--- config.mk ---
export PLATFORM = ihp-sg13g2
export DESIGN_NAME = imem_boot_loader
export DESIGN_NICKNAME = d
export VERILOG_FILES = /design/src/rtl/imem_boot_loader.sv
export SDC_FILE = /design/constraint.sdc
export NUM_CORES = 1
export LEC_CHECK = 0
export BUFFER_PORTS_ARGS = -buffer_cell sg13g2_buf_2
export CAP_MARGIN = 30
export CORE_MARGIN = 25
export CORE_UTILIZATION = 50
export DETAILED_ROUTE_END_ITERATION = 6
export PLACE_DENSITY = 0.72
export SETUP_SLACK_MARGIN = 0.05
export SYNTH_ARGS = -nofsm -noshare
export SYNTH_HDL_FRONTEND = slang
export SYNTH_SLANG_ARGS = --single-unit
--- constraint.sdc ---
create_clock -name clk -period 4.69 [get_ports clk]
set_clock_uncertainty 0.2 [all_clocks]
set_input_delay 0.469 -clock clk [delete_from_list [all_inputs] [get_ports clk]]
set_output_delay 0.469 -clock clk [all_outputs]
set_load 0.005 [all_outputs]
--- src/rtl/imem_boot_loader.sv ---
// imem_boot_loader: receives a framed byte stream (2-byte little-endian word
// count, payload, 1-byte XOR checksum), packs the payload into little-endian
// 32-bit words and writes them sequentially into instruction memory. The
// pipeline core is held in reset until a complete, checksum-verified image
// has been loaded. A start pulse in DONE or ERROR begins a fresh load.
module imem_boot_loader #(
   parameter int ADDR_WIDTH = 10,
   parameter int MAX_WORDS  = 1024
) (
   input  logic                  clk,
   input  logic                  rst,
   input  logic                  byte_valid,
   input  logic [7:0]            byte_data,
   output logic                  byte_ready,
   input  logic                  start,
   output logic                  imem_we,
   output logic [ADDR_WIDTH-1:0] imem_addr,
   output logic [31:0]           imem_wdata,
   output logic                  core_rst,
   output logic                  done,
   output logic                  error,
   output logic [15:0]           word_count
);

   // Size limit widened by one bit so a 16-bit length can never wrap in the compare
   localparam logic [16:0] MAX_W = 17'(MAX_WORDS);

   typedef enum logic [2:0] {
      ST_LEN0  = 3'd0,
      ST_LEN1  = 3'd1,
      ST_DATA  = 3'd2,
      ST_CSUM  = 3'd3,
      ST_DONE  = 3'd4,
      ST_ERROR = 3'd5
   } state_e;

   state_e                  state_q,      state_d;
   logic [1:0]              byte_idx_q,   byte_idx_d;
   logic [15:0]             word_idx_q,   word_idx_d;
   logic [7:0]              csum_q,       csum_d;
   logic [23:0]             asm_q,        asm_d;
   logic                    imem_we_q,    imem_we_d;
   logic [ADDR_WIDTH-1:0]   imem_addr_q,  imem_addr_d;
   logic [31:0]             imem_wdata_q, imem_wdata_d;
   logic [15:0]             word_count_q, word_count_d;
   logic                    done_q,       done_d;
   logic                    error_q,      error_d;
   logic                    core_rst_q,   core_rst_d;
   logic                    byte_ready_q, byte_ready_d;

   logic                    accept_s;
   logic [15:0]             len_s;

   assign accept_s = byte_valid & byte_ready_q;
   // Full length as it becomes known on the second header byte
   assign len_s    = {byte_data, word_count_q[7:0]};

   // Next-state and next-output computation for the loader FSM
   always_comb begin
      state_d      = state_q;
      byte_idx_d   = byte_idx_q;
      word_idx_d   = word_idx_q;
      csum_d       = csum_q;
      asm_d        = asm_q;
      imem_we_d    = 1'b0;
      imem_addr_d  = imem_addr_q;
      imem_wdata_d = imem_wdata_q;
      word_count_d = word_count_q;
      done_d       = done_q;
      error_d      = error_q;
      core_rst_d   = core_rst_q;
      byte_ready_d = byte_ready_q;

      case (state_q)
         ST_LEN0: begin
            if (accept_s) begin
               word_count_d[7:0] = byte_data;
               state_d           = ST_LEN1;
            end else begin
               state_d = ST_LEN0;
            end
         end

         ST_LEN1: begin
            if (accept_s) begin
               word_count_d = len_s;
               if (len_s == 16'd0) begin
                  state_d = ST_CSUM;
               end else if ({1'b0, len_s} > MAX_W) begin
                  state_d      = ST_ERROR;
                  error_d      = 1'b1;
                  core_rst_d   = 1'b1;
                  byte_ready_d = 1'b0;
               end else begin
                  state_d = ST_DATA;
               end
            end else begin
               state_d = ST_LEN1;
            end
         end

         ST_DATA: begin
            if (accept_s) begin
               csum_d     = csum_q ^ byte_data;
               byte_idx_d = byte_idx_q + 2'd1;
               case (byte_idx_q)
                  2'd0: asm_d[7:0]   = byte_data;
                  2'd1: asm_d[15:8]  = byte_data;
                  2'd2: asm_d[23:16] = byte_data;
                  default: begin
                     // Fourth byte completes the word: register the write
                     imem_we_d    = 1'b1;
                     imem_wdata_d = {byte_data, asm_q};
                     imem_addr_d  = word_idx_q[ADDR_WIDTH-1:0];
                     word_idx_d   = word_idx_q + 16'd1;
                     if (word_idx_q == (word_count_q - 16'd1)) begin
                        state_d = ST_CSUM;
                     end else begin
                        state_d = ST_DATA;
                     end
                  end
               endcase
            end else begin
               state_d = ST_DATA;
            end
         end

         ST_CSUM: begin
            if (accept_s) begin
               byte_ready_d = 1'b0;
               if (byte_data == csum_q) begin
                  state_d    = ST_DONE;
                  done_d     = 1'b1;
                  core_rst_d = 1'b0;
               end else begin
                  state_d    = ST_ERROR;
                  error_d    = 1'b1;
                  core_rst_d = 1'b1;
               end
            end else begin
               state_d = ST_CSUM;
            end
         end

         ST_DONE, ST_ERROR: begin
            if (start) begin
               // Fresh load; instruction memory contents are left intact
               state_d      = ST_LEN0;
               core_rst_d   = 1'b1;
               done_d       = 1'b0;
               error_d      = 1'b0;
               byte_idx_d   = 2'd0;
               word_idx_d   = 16'd0;
               csum_d       = 8'd0;
               asm_d        = 24'd0;
               byte_ready_d = 1'b1;
            end else begin
               state_d = state_q;
            end
         end

         default: begin
            // Unreachable encoding: park safely with the core held in reset
            state_d      = ST_ERROR;
            error_d      = 1'b1;
            done_d       = 1'b0;
            core_rst_d   = 1'b1;
            byte_ready_d = 1'b0;
         end
      endcase
   end

   // State and output registers; async reset discards any partial word
   always_ff @(posedge clk or posedge rst) begin
      if (rst) begin
         state_q      <= ST_LEN0;
         byte_idx_q   <= 2'd0;
         word_idx_q   <= 16'd0;
         csum_q       <= 8'd0;
         asm_q        <= 24'd0;
         imem_we_q    <= 1'b0;
         imem_addr_q  <= '0;
         imem_wdata_q <= 32'd0;
         word_count_q <= 16'd0;
         done_q       <= 1'b0;
         error_q      <= 1'b0;
         core_rst_q   <= 1'b1;
         byte_ready_q <= 1'b1;
      end else begin
         state_q      <= state_d;
         byte_idx_q   <= byte_idx_d;
         word_idx_q   <= word_idx_d;
         csum_q       <= csum_d;
         asm_q        <= asm_d;
         imem_we_q    <= imem_we_d;
         imem_addr_q  <= imem_addr_d;
         imem_wdata_q <= imem_wdata_d;
         word_count_q <= word_count_d;
         done_q       <= done_d;
         error_q      <= error_d;
         core_rst_q   <= core_rst_d;
         byte_ready_q <= byte_ready_d;
      end
   end

   assign byte_ready = byte_ready_q;
   assign imem_we    = imem_we_q;
   assign imem_addr  = imem_addr_q;
   assign imem_wdata = imem_wdata_q;
   assign core_rst   = core_rst_q;
   assign done       = done_q;
   assign error      = error_q;
   assign word_count = word_count_q;

endmodule

# Yosys cells after proc, flatten, opt, wreduce, memory -nomap -nowiden
# Cells that the tools add are included.
[classes] addsub=3 order_cmp=1 eq_ne=22 n_mux=51 bitwise=6 reduce_logical=20
[ops] op="2-to-1 mux 16 bit" n=3
[ops] op="2-to-1 mux 24 bit" n=2
[ops] op="2-to-1 mux 8 bit" n=6
[ops] op="case mux 24 bit (2 select lines)" n=1
[ops] op="case mux 16 bit (2 select lines)" n=1
[ops] op="case mux 8 bit (2 select lines)" n=2
[ops] op="inequality test 2 bit (second input constant)" n=12
[ops] op="2-to-1 mux 1 bit" n=21
[ops] op="2-to-1 mux 3 bit" n=7
[ops] op="AND reduction 4 bit" n=5
[ops] op="adder 16 x 1 -> 16 bit (second input constant)" n=1
[ops] op="== test 16 bit" n=1
[ops] op="> comparator 16 x 11 -> 1 bit (second input constant)" n=1
[ops] op="logical NOT 16 bit" n=1
[ops] op="subtractor 16 x 1 -> 16 bit (second input constant)" n=1
[ops] op="case mux 3 bit (5 select lines)" n=1
[ops] op="case mux 1 bit (4 select lines)" n=3
[ops] op="AND reduction 3 bit" n=3
[ops] op="== test 8 bit" n=1
[ops] op="XOR 8 bit" n=1
[ops] op="AND reduction 7 bit" n=1
[ops] op="== test 3 x 2 -> 1 bit (second input constant)" n=2
[ops] op="== test 3 bit (second input constant)" n=2
[ops] op="AND reduction 6 bit" n=1
[ops] op="16 further kinds" n=23
[word_totals] register_bits=116 input_bits=12 output_inout_bits=63 elab_cells=119

# Logic depth before layout (Yosys ltp)
# Gate-level depths: netlist (run 1).
[logic_depth] ltp_word=6 ltp_mapped=9 depth_no_buf=6

# Least setup slack after synthesis (run 1)
# Ideal clock, no wire load.
[synth_timing] path_type="in2reg" from="input byte_valid" to="register word_idx_q[14]" t_arrival_ps=1364 required_time_ps=4368 setup_slack_ps=3004 path_stages=8 n_path_buf=2 path_cell_list="nor2b_1 nand3_1 a221oi_1 buf_2 buf_4 nand3_1 xor2_1 nor2_1"
[synth_via] elab_chain_len=3
[synth_rtl] item="start, declared" line="12" text="input logic byte_valid,"
[synth_rtl] item="AND 1 bit" line="54" text="assign accept_s = byte_valid & byte_ready_q;"
[synth_rtl] item="inequality test 2 bit (no source line)"
[synth_rtl] item="AND reduction 4 bit (no source line)"
[synth_rtl] item="end signal, assigned" line="192" text="word_idx_q <= word_idx_d;"
[synth_rtl] item="end, declared" line="39" text="logic [15:0] word_idx_q, word_idx_d;"
# Every way passes these cells.
# A chain may end at the register's enable or synchronous reset.

# Worst setup path in the final report (run 1)
[layout_timing] from="register byte_ready_q, in the netlist byte_ready" to="register imem_wdata_q[13], in the netlist imem_wdata[13]"
[layout_via] elab_chain_len=2
[layout_rtl] item="start, declared" line="49" text="logic byte_ready_q, byte_ready_d;"
[layout_rtl] item="start signal, assigned" line="202" text="byte_ready_q <= byte_ready_d;"
[layout_rtl] item="AND 1 bit" line="54"
[layout_rtl] item="AND reduction 3 bit (no source line)"
[layout_rtl] item="end signal, assigned" line="197" text="imem_wdata_q <= imem_wdata_d;"
[layout_rtl] item="end, declared" line="44" text="logic [31:0] imem_wdata_q, imem_wdata_d;"
# Every way passes these cells.

==> results of run 1 <==
## worst paths after layout
| kind | from | end | slack, ns | cells past startpoint |
|---|---|---|---|---|
| max | byte_ready | imem_wdata[13] | 2.59 | 7 |
| min | error | error | 0.09 | 2 |
| max reg2reg | byte_ready | imem_wdata[13] | 2.59 | 7 |
| min reg2reg | error | error | 0.09 | 2 |
| max in group asynchronous | rst | imem_addr[0] | 3.20 | 5 |
| min in group asynchronous | rst | asm_q[3] | 0.28 | 2 |
## synthesized netlist by cell type (all sizes together) (5+ instances only)
cell,instances
dfrbpq,116
mux2,83
nor2,40
buf,36
o21ai,32
xnor2,21
nand2,19
inv,18
xor2,17
and2,15
nand2b,13
nand3,12
a21oi,11
nand4,11
nor2b,8
nor4,8
a221oi,6
nor3,6
and3,5
## cells by family (layout without fill, tap and decap cells)
family | after synthesis | count (layout) | share of synthesized area
and+or+nand+nor | 149 | 149 | 0.1351
DFF | 116 | 116 | 0.5656
muxes | 83 | 83 | 0.1501
AOI/OAI and AO/OA | 56 | 56 | 0.05614
buffers and inverters | 54 | 189 | 0.03828
xor gates and xnor gates | 38 | 38 | 0.05489
## sequential cells by signal (all words and copies together), names as in the netlist
name and flops:
done 1, core_rst 1, error 1, imem_wdata 32, byte_ready 1, csum_q 8, word_idx_q 16, word_count 16
asm_q 24, state_q 3, imem_we 1, imem_addr 10, byte_idx_q 2
## area by class of cell
type                            instances  area (um2)
Timing Repair Buffer                  110       932.6
Clock inverter                         12       65.32
Multi-Input combinational cell        326        3981
Fill cell                             935        7474
Inverter                               18       97.98
Sequential cell                       116        5683
Clock buffer                           49        1504
## critical path, delay by kind of cell, from the launching register on
kind	cells	cell delay (ns)
AND/OR/NAND/NOR	3	0.66
multiplexers	1	0.21
flip-flops	1	0.19
buffers and inverters	3	0.72
## per-layer routing
layer	track usage	vias up
Metal1	-	2055
Metal3	0.1148	66
Metal4	0	0
Metal2	0.1800	1854
Metal5	0	-
## where the power goes
| group | total [mW] | switching, mW | internal, mW |
|---|---|---|---|
| logic | 0.487 | 0.233 | 0.254 |
| clock network | 1.41 | 0.398 | 1.02 |
| registers | 1.69 | 0.104 | 1.59 |
| total | 3.60 | 0.735 | 2.86 |
## through the flow
step / util / total power, mW
global route: 0.6213 / 3.729
detailed placement: 0.5418 / 2.191
CTS: 0.6213 / 3.609
global placement: 0.5418 / 2.172
floorplan: - / 2.026
finish: 0.6213 / 3.595
==> impl_metrics.toml, run 1 <==
[run_status]
status = "finished, violations left"
violations = "max-fanout violations"

[placement]
io_buffers = 74
pre_cts_ws_ns = 2.240
gp_congestion = 0.5064
dpl.hpwl_um = 14070
dp.cells = 570
place_area_mm2 = 0.01069

[timing]
worstMarginPinSlew_ns = 0.6557
fin_crit_sh = 0.4483
slew_viol_final = 0
whs_ns = 0.08638
setup_ws_ns = 2.587
finalHoldViolCount = 0
finalSetupTns_ns = 0
drv_fanout = 1
final.min_clock_period_ns = 2.103
setup_viol = 0
max-slew-margin-rel = 0.7385
max_freq_mhz = 475.6
rsz0062_at_grt = "no"

[logic_synthesis]
synth-seq-cells = 116
synth.top_cells.by_area = "dfrbpq_1 (57%), mux2_1 (15%), xnor2_1 (3.0%), nor2_1 (2.9%), o21ai_1 (2.9%)"
synth_cells = 496
synth.distinct_cells = 32
yosysTopAreaCell = "dfrbpq_1"
yosys_warnings = 1
synth_area_mm2 = 0.01005
yosysSeqAreaShare = 0.5656
syn_nets = 508
synth-main-ff-cell = "dfrbpq_1"
avgSynthCellArea_um2 = 20.26
synth.top_cell.area_share = 0.5656

[cts]
cts_buffer_depth = 3
insertion_delay_ns = 0.36
cts_hold_buf = 0
postCtsSetupRepairBufs = 0
path_clk_slew_ns = 0.02
ctsResizeCount = 0
cts_buffers = 49
clock-root-buffer = "buf_8"
htreeDepth = 5
cts_tree = "built"
cts_sinks = 116

[detailed_routing]
drtAntennaViolNets = 0
metal3_length_um = 8623
wl_per_cell_um = 30.64
dr_wl_metal4_um = 294
vias = 3975
post_drt_via_cell_ratio = 6.300
drt_wl_total_um = 19340
top_layer = "Metal4"
wl_metal2_um = 10420
drt_first_pass_iters = 4
drc = 0
drt_iter0_markers = 200

[cells_and_area]
fin_cells = 631
layout_common_cells = "dfrbpq_1 (116), mux2_1 (82), buf_2 (74)"
n_antenna_cell = 0
nets = 633
final_common_cell = "dfrbpq_1"
design_area_mm2 = 0.01226
area_growth_pct = 22.05
drive_gt1_frac = 0.2029

[setup_path]
crit_slowest_cell = "nand3_1"
crit_path_start_kind = "flop"
cpPeakStageDelay_ns = 0.29
critPathArrivalTime_ns = 2.14
critPathMaxFanout = 8
cp_cell_sequence = "nor2b_1, nand3_1, nor2_1, buf_1, buf_1, buf_1, mux2_1"
cp-end-kind = "flop"
cp.required_ns = 4.73
path_class = "flop to flop"
crit_top_cell = "buf_1"

[run]
max_cap_viol_count = 0

[die]
die_h_um = 191.8
rows = 37
dieArea_mm2 = 0.03677
io_pins = 75
coreArea_mm2 = 0.01974
start_util = 0.5091
taps = 0
chipWidth_um = 191.8

[global_routing]
grt_max_degree = 17
grt_pass1_vias = 4269
overflow = 0
grt.total_usage = 0.07193
antenna_found_initial = 0
grt_pass1_wl_um = 30050

[power]
irDropWorstVdd_mv = 4.893
p_leak_nw = 566.0
cellPowerDensity_mw_per_mm2 = 293.1

[hold_path]
hold_class = "flop to flop"
Power figures use the tool's default switching activity.
==> inputs of run 2 (changes only) <==
==> constraint.sdc (replaced) <==
create_clock -name clk -period 2.2 [get_ports clk]
set_clock_uncertainty 0.2 [all_clocks]
set_input_delay 0.22 -clock clk [delete_from_list [all_inputs] [get_ports clk]]
set_output_delay 0.22 -clock clk [all_outputs]
set_load 0.005 [all_outputs]
==> run 2 against run 1 <==
  * The run still ends with max-fanout violations unresolved
  * Sequential cell count unchanged
  * Final area up 2.1%
  * Global-route usage up 0.22 points
  * Via count up 3.1%
  * Critical path type is now primary input to flop
==> impl_metrics.toml, run 2 (synthesis results as in run 1) <==
[global_routing]
grt_pass1_wl_um = 30970
overflow = 0
grt_busiest_layer = "Metal2"
grt.total_usage = 0.07418
grt_max_degree = 17
grt_use_metal4 = 0.0003659
metal3_usage = 0.1175
antenna_found_initial = 0
grt_pass1_vias = 4367
grt_util_metal2 = 0.1864

[placement]
pre_cts_ws_ns = 0.2621
gp_congestion = 0.5172
dp.cells = 579
io_buffers = 74
dpl.hpwl_um = 14230
place_area_mm2 = 0.01077

[cells_and_area]
drive_gt1_frac = 0.2058
fin_cells = 651
area_growth_pct = 24.59
n_antenna_cell = 0
layout_common_cells = "dfrbpq_1 (116), mux2_1 (82), buf_2 (79)"
design_area_mm2 = 0.01252
fill_cells = 912
largest_reg_flops = 32
nets = 653
final_common_cell = "dfrbpq_1"

[timing]
drv_fanout = 1
slew_viol_final = 0
setup_ws_ns = 0.1929
max_freq_mhz = 498.2
final.min_clock_period_ns = 2.007
max-slew-margin-rel = 0.7292
finalSetupTns_ns = 0
worstMarginPinSlew_ns = 0.6791
finalHoldViolCount = 0
rsz0062_at_grt = "no"
setup_viol = 0
fin_crit_sh = 0.9123

[setup_path]
critPathArrivalTime_ns = 2.04
reg2regPathDepth = 7
path_class = "primary input to flop"
critPathMaxFanout = 7
cp-end-kind = "flop"
crit_path_start_kind = "primary input"
cp.required_ns = 2.23

[detailed_routing]
post_drt_via_cell_ratio = 6.296
drt_wl_total_um = 19790
wl_per_cell_um = 30.40
drt_first_pass_iters = 4
drt_iter0_markers = 262
drc = 0
metal3_length_um = 8834
drtAntennaViolNets = 0
wl_metal2_um = 10350
vias = 4099
dr_wl_metal4_um = 606

[cts]
cts_hold_buf = 11
postCtsSetupRepairBufs = 0
insertion_delay_ns = 0.36
path_clk_slew_ns = 0.02
clock-root-buffer = "buf_8"
cts_tree = "built"
cts_buffer_depth = 3
cts_buffers = 49
cts_sinks = 116
htreeDepth = 5
ctsResizeCount = 0

[hold_path]
min_path_cells = 2
hold_class = "flop to flop"

[die]
chipWidth_um = 191.8
io_pins = 75
start_util = 0.5091
taps = 0
rows = 37
coreArea_mm2 = 0.01974
dieArea_mm2 = 0.03677
die_h_um = 191.8

[power]
irDropWorstVdd_mv = 5.175
p_leak_nw = 560.8
cellPowerDensity_mw_per_mm2 = 613.4

[run_status]
status = "finished, violations left"
violations = "max-fanout violations"

[run]
max_cap_viol_count = 0
[run 2: final cells by class]
type                            count  area, um2  share of cell area
Clock inverter                     12      65.32            0.005217
Sequential cell                   116       5683              0.4539
Timing Repair Buffer              130       1187             0.09478
Multi-Input combinational cell    326       3981              0.3180
Clock buffer                       49       1504              0.1201
Inverter                           18      99.79            0.007971
[run 2: metal layers]
metal | vias up | share of wire
Metal1 | 2092 | -
Metal2 | 1915 | 0.52
Metal4 | 0 | 0.031
Metal3 | 92 | 0.45
Metal5 | - | 0
[run 2: stage by stage]
| step | hold WS [ns] | util | power, mW |
|---|---|---|---|
| floorplan | 0.06930 | - | 4.308 |
| global placement | 0.07143 | 0.5457 | 4.648 |
| detailed placement | 0.08521 | 0.5457 | 4.679 |
| CTS | 0.09826 | 0.6343 | 7.716 |
| global route | 0.1166 | 0.6343 | 7.975 |
| finish | 0.09429 | 0.6343 | 7.679 |
[run 2: critical path, cell delays in order]
cell and delay [ns]:
dlygate4sd3_1 0.35, buf_2 0.08, nor2b_1 0.21, nand3_1 0.14
a221oi_1 0.49, buf_1 0.26, nand3_1 0.11, xor2_1 0.12
nor2_1 0.06
[run 2: power by group]
part / switching, mW / total, mW / internal (mW)
Sequential: 0.217 / 3.61 / 3.39
Combinational: 0.505 / 1.06 / 0.558
Clock: 0.843 / 3.01 / 2.17
Total: 1.57 / 7.68 / 6.11
[run 2: final timing paths]
kind                            start        endpoint  slack, ns
hold reg to reg                 error           error       0.09
max in group asynchronous         rst  imem_wdata[18]       0.84
min in group asynchronous         rst   word_idx_q[0]       0.31
setup reg to reg           byte_ready   word_idx_q[6]       0.32
setup / recovery           byte_valid   word_idx_q[6]       0.19
hold / removal                  error           error       0.09
==> inputs of run 3 (changes only) <==
--- a/config.mk
+++ b/config.mk
@@ -10,7 +10,8 @@
 export CORE_MARGIN = 25
 export CORE_UTILIZATION = 50
 export DETAILED_ROUTE_END_ITERATION = 6
-export PLACE_DENSITY = 0.72
+export MAX_ROUTING_LAYER = Metal4
+export PLACE_DENSITY = 0.75
 export SETUP_SLACK_MARGIN = 0.05
 export SYNTH_ARGS = -nofsm -noshare
 export SYNTH_HDL_FRONTEND = slang
==> constraint.sdc (replaced) <==
create_clock -name clk -period 1.7 [get_ports clk]
set_clock_uncertainty 0.2 [all_clocks]
set_input_delay 0.17 -clock clk [delete_from_list [all_inputs] [get_ports clk]]
set_output_delay 0.17 -clock clk [all_outputs]
set_load 0.005 [all_outputs]
==> run 3 against run 2 <==
  * The run still ends with max-fanout violations unresolved
  * Sequential cell count did not move
  * Non-clock buffer count rose by 23
  * Final area rose by 1.8%
  * Clock-buffer cell count did not move
  * Register-to-register slack got worse by 0.21 ns
  * Hold slack got worse by 0.0060 ns
  * Total power rose by 30%
  * Clock power rose by 30%
  * Combinational power rose by 35%
==> impl_metrics.toml, run 3 (synthesis results as in run 1) <==
[run_status]
status = "finished, violations left"
violations = "max-fanout violations"

[cts]
clock-root-buffer = "buf_8"
cts_buffer_depth = 3
cts_tree = "built"
insertion_delay_ns = 0.36
cts_sinks = 116
cts_buffers = 49
path_clk_slew_ns = 0.02
htreeDepth = 5

[setup_path]
cpPeakStageDelay_ns = 0.35
crit_path_start_kind = "primary input"
cp_cell_sequence = "dlygate4sd3_1, buf_2, nor2b_1, buf_1, nand2_1, nor3_1, buf_1, buf_2, mux2_1"
r2r_slack_ns = 0.11
path_buf_inv = 5
cp_top_family = "buffers and inverters"
r2r-end = "state_q[0]"
cp-endpoint = "word_count[13]"
crit_cells = 9
crit_slowest_cell = "dlygate4sd3_1"
cp.required_ns = 1.74
cp-end-kind = "flop"
critPathArrivalTime_ns = 1.69
worst_setup_path_startpoint = "byte_valid"
path_class = "primary input to flop"
critPathMaxFanout = 7
r2r-start = "word_count[1]"
reg2regPathDepth = 6

[timing]
drv_fanout = 1
finalSetupTns_ns = 0
rsz0062_at_grt = "yes"
fin_crit_sh = 0.9711
finalHoldViolCount = 0
final.min_clock_period_ns = 1.651
max-slew-margin-rel = 0.8469
setup_viol = 0
worstMarginPinSlew_ns = 0.3839
max_freq_mhz = 605.8
slew_viol_final = 0

[cells_and_area]
ff_latch_area_mm2 = 0.005683
layout_common_cells = "dfrbpq_1 (116), mux2_1 (82), buf_2 (82)"
nets = 676
n_antenna_cell = 0
fill_cells = 888
fin_cells = 674
postLayoutCoreUtil = 0.6455
drive_gt1_frac = 0.2136
area_growth_pct = 26.80
largest_reg_flops = 32
final_common_cell = "dfrbpq_1"
multi_input_area_mm2 = 0.003993

[hold_path]
min_path_cells = 2
hold_class = "flop to flop"

[detailed_routing]
drt_iter0_markers = 292
drtAntennaViolNets = 0
wl_per_cell_um = 29.81
post_drt_via_cell_ratio = 6.209
drt_first_pass_iters = 4
vias = 4185
drc = 0
drt_wl_total_um = 20090

[placement]
io_buffers = 74
dpl.hpwl_um = 14660
gp_congestion = 0.6445
dp.cells = 598

[global_routing]
grt_pass1_vias = 4351
grt_pass1_wl_um = 30410
grt_max_degree = 17
antenna_found_initial = 0
grt.total_usage = 0.1020
overflow = 0

[die]
dieArea_mm2 = 0.03677
io_pins = 75
die_h_um = 191.8
rows = 37
chipWidth_um = 191.8
taps = 0
start_util = 0.5091
coreArea_mm2 = 0.01974

[power]
total_power_mw = 10.01
p_leak_nw = 548.0
cellPowerDensity_mw_per_mm2 = 785.3
irDropWorstVdd_mv = 13.08

[run]
max_cap_viol_count = 0
run 3: changes by cell type in the layout (fill, tap and decap cells not counted):
cell    previous run  this run
a21o_1             3         2
a21o_2             0         1
buf_1             40        55
buf_2             79        82
buf_4              0         5
nor4_1             6         5
nor4_2             2         3
run 3: cell type report:
| cell class | instances | share of cell area |
|---|---|---|
| Sequential cell | 116 | 0.4460 |
| Timing Repair Buffer | 153 | 0.1095 |
| Clock buffer | 49 | 0.1181 |
| Multi-Input combinational cell | 326 | 0.3134 |
| Inverter | 18 | 0.007833 |
| Clock inverter | 12 | 0.005127 |
run 3: report_power, final:
part	internal, mW	switching (mW)
Sequential	4.39	0.282
Combinational	0.744	0.688
Clock	2.80	1.10
Total	7.93	2.07
run 3: through the flow:
step | cell area (um2) | setup WS [ns] | hold WS (ns)
2_1_floorplan | 10050 | 0.1053 | 0.06930
3_3_place_gp | 10920 | 0.08967 | 0.07104
3_5_place_dp | 10920 | 0.04292 | 0.07878
4_1_cts | 12670 | 0.05650 | 0.09272
5_1_grt | 12740 | 0.01149 | 0.1187
6_report | 12740 | 0.04917 | 0.08829
run 3: worst min path at each step:
| stage | startpoint | end | slack (ns) |
|---|---|---|---|
| global placement | error | error | 0.07 |
| finish | done | done | 0.09 |
| detailed placement | done | done | 0.08 |
| CTS | done | done | 0.09 |
| global route | imem_addr[8] | imem_addr[8] | 0.12 |
| floorplan | error | error | 0.07 |
run 3: timing repair:
action,in CTS,in global routing
setup endpoints to repair,1,60
resized for setup,0,8
hold endpoints to repair,36,0
setup buffers,0,4
hold buffers,11,0
cloned,0,0
pin swaps,1,5
run 3: per-layer routing:
layer	global-route usage	vias to the layer above	wire, um
Metal5	-	-	0
Metal3	0.1135	105	8664
Metal4	0.001586	0	820
Metal1	-	2160	-
Metal2	0.1876	1920	10610
run 3: tightest hold or removal path, stage by stage, from the launching register on:
cell      delay, ns
dfrbpq_1       0.17
inv_1          0.03
a22oi_1        0.05
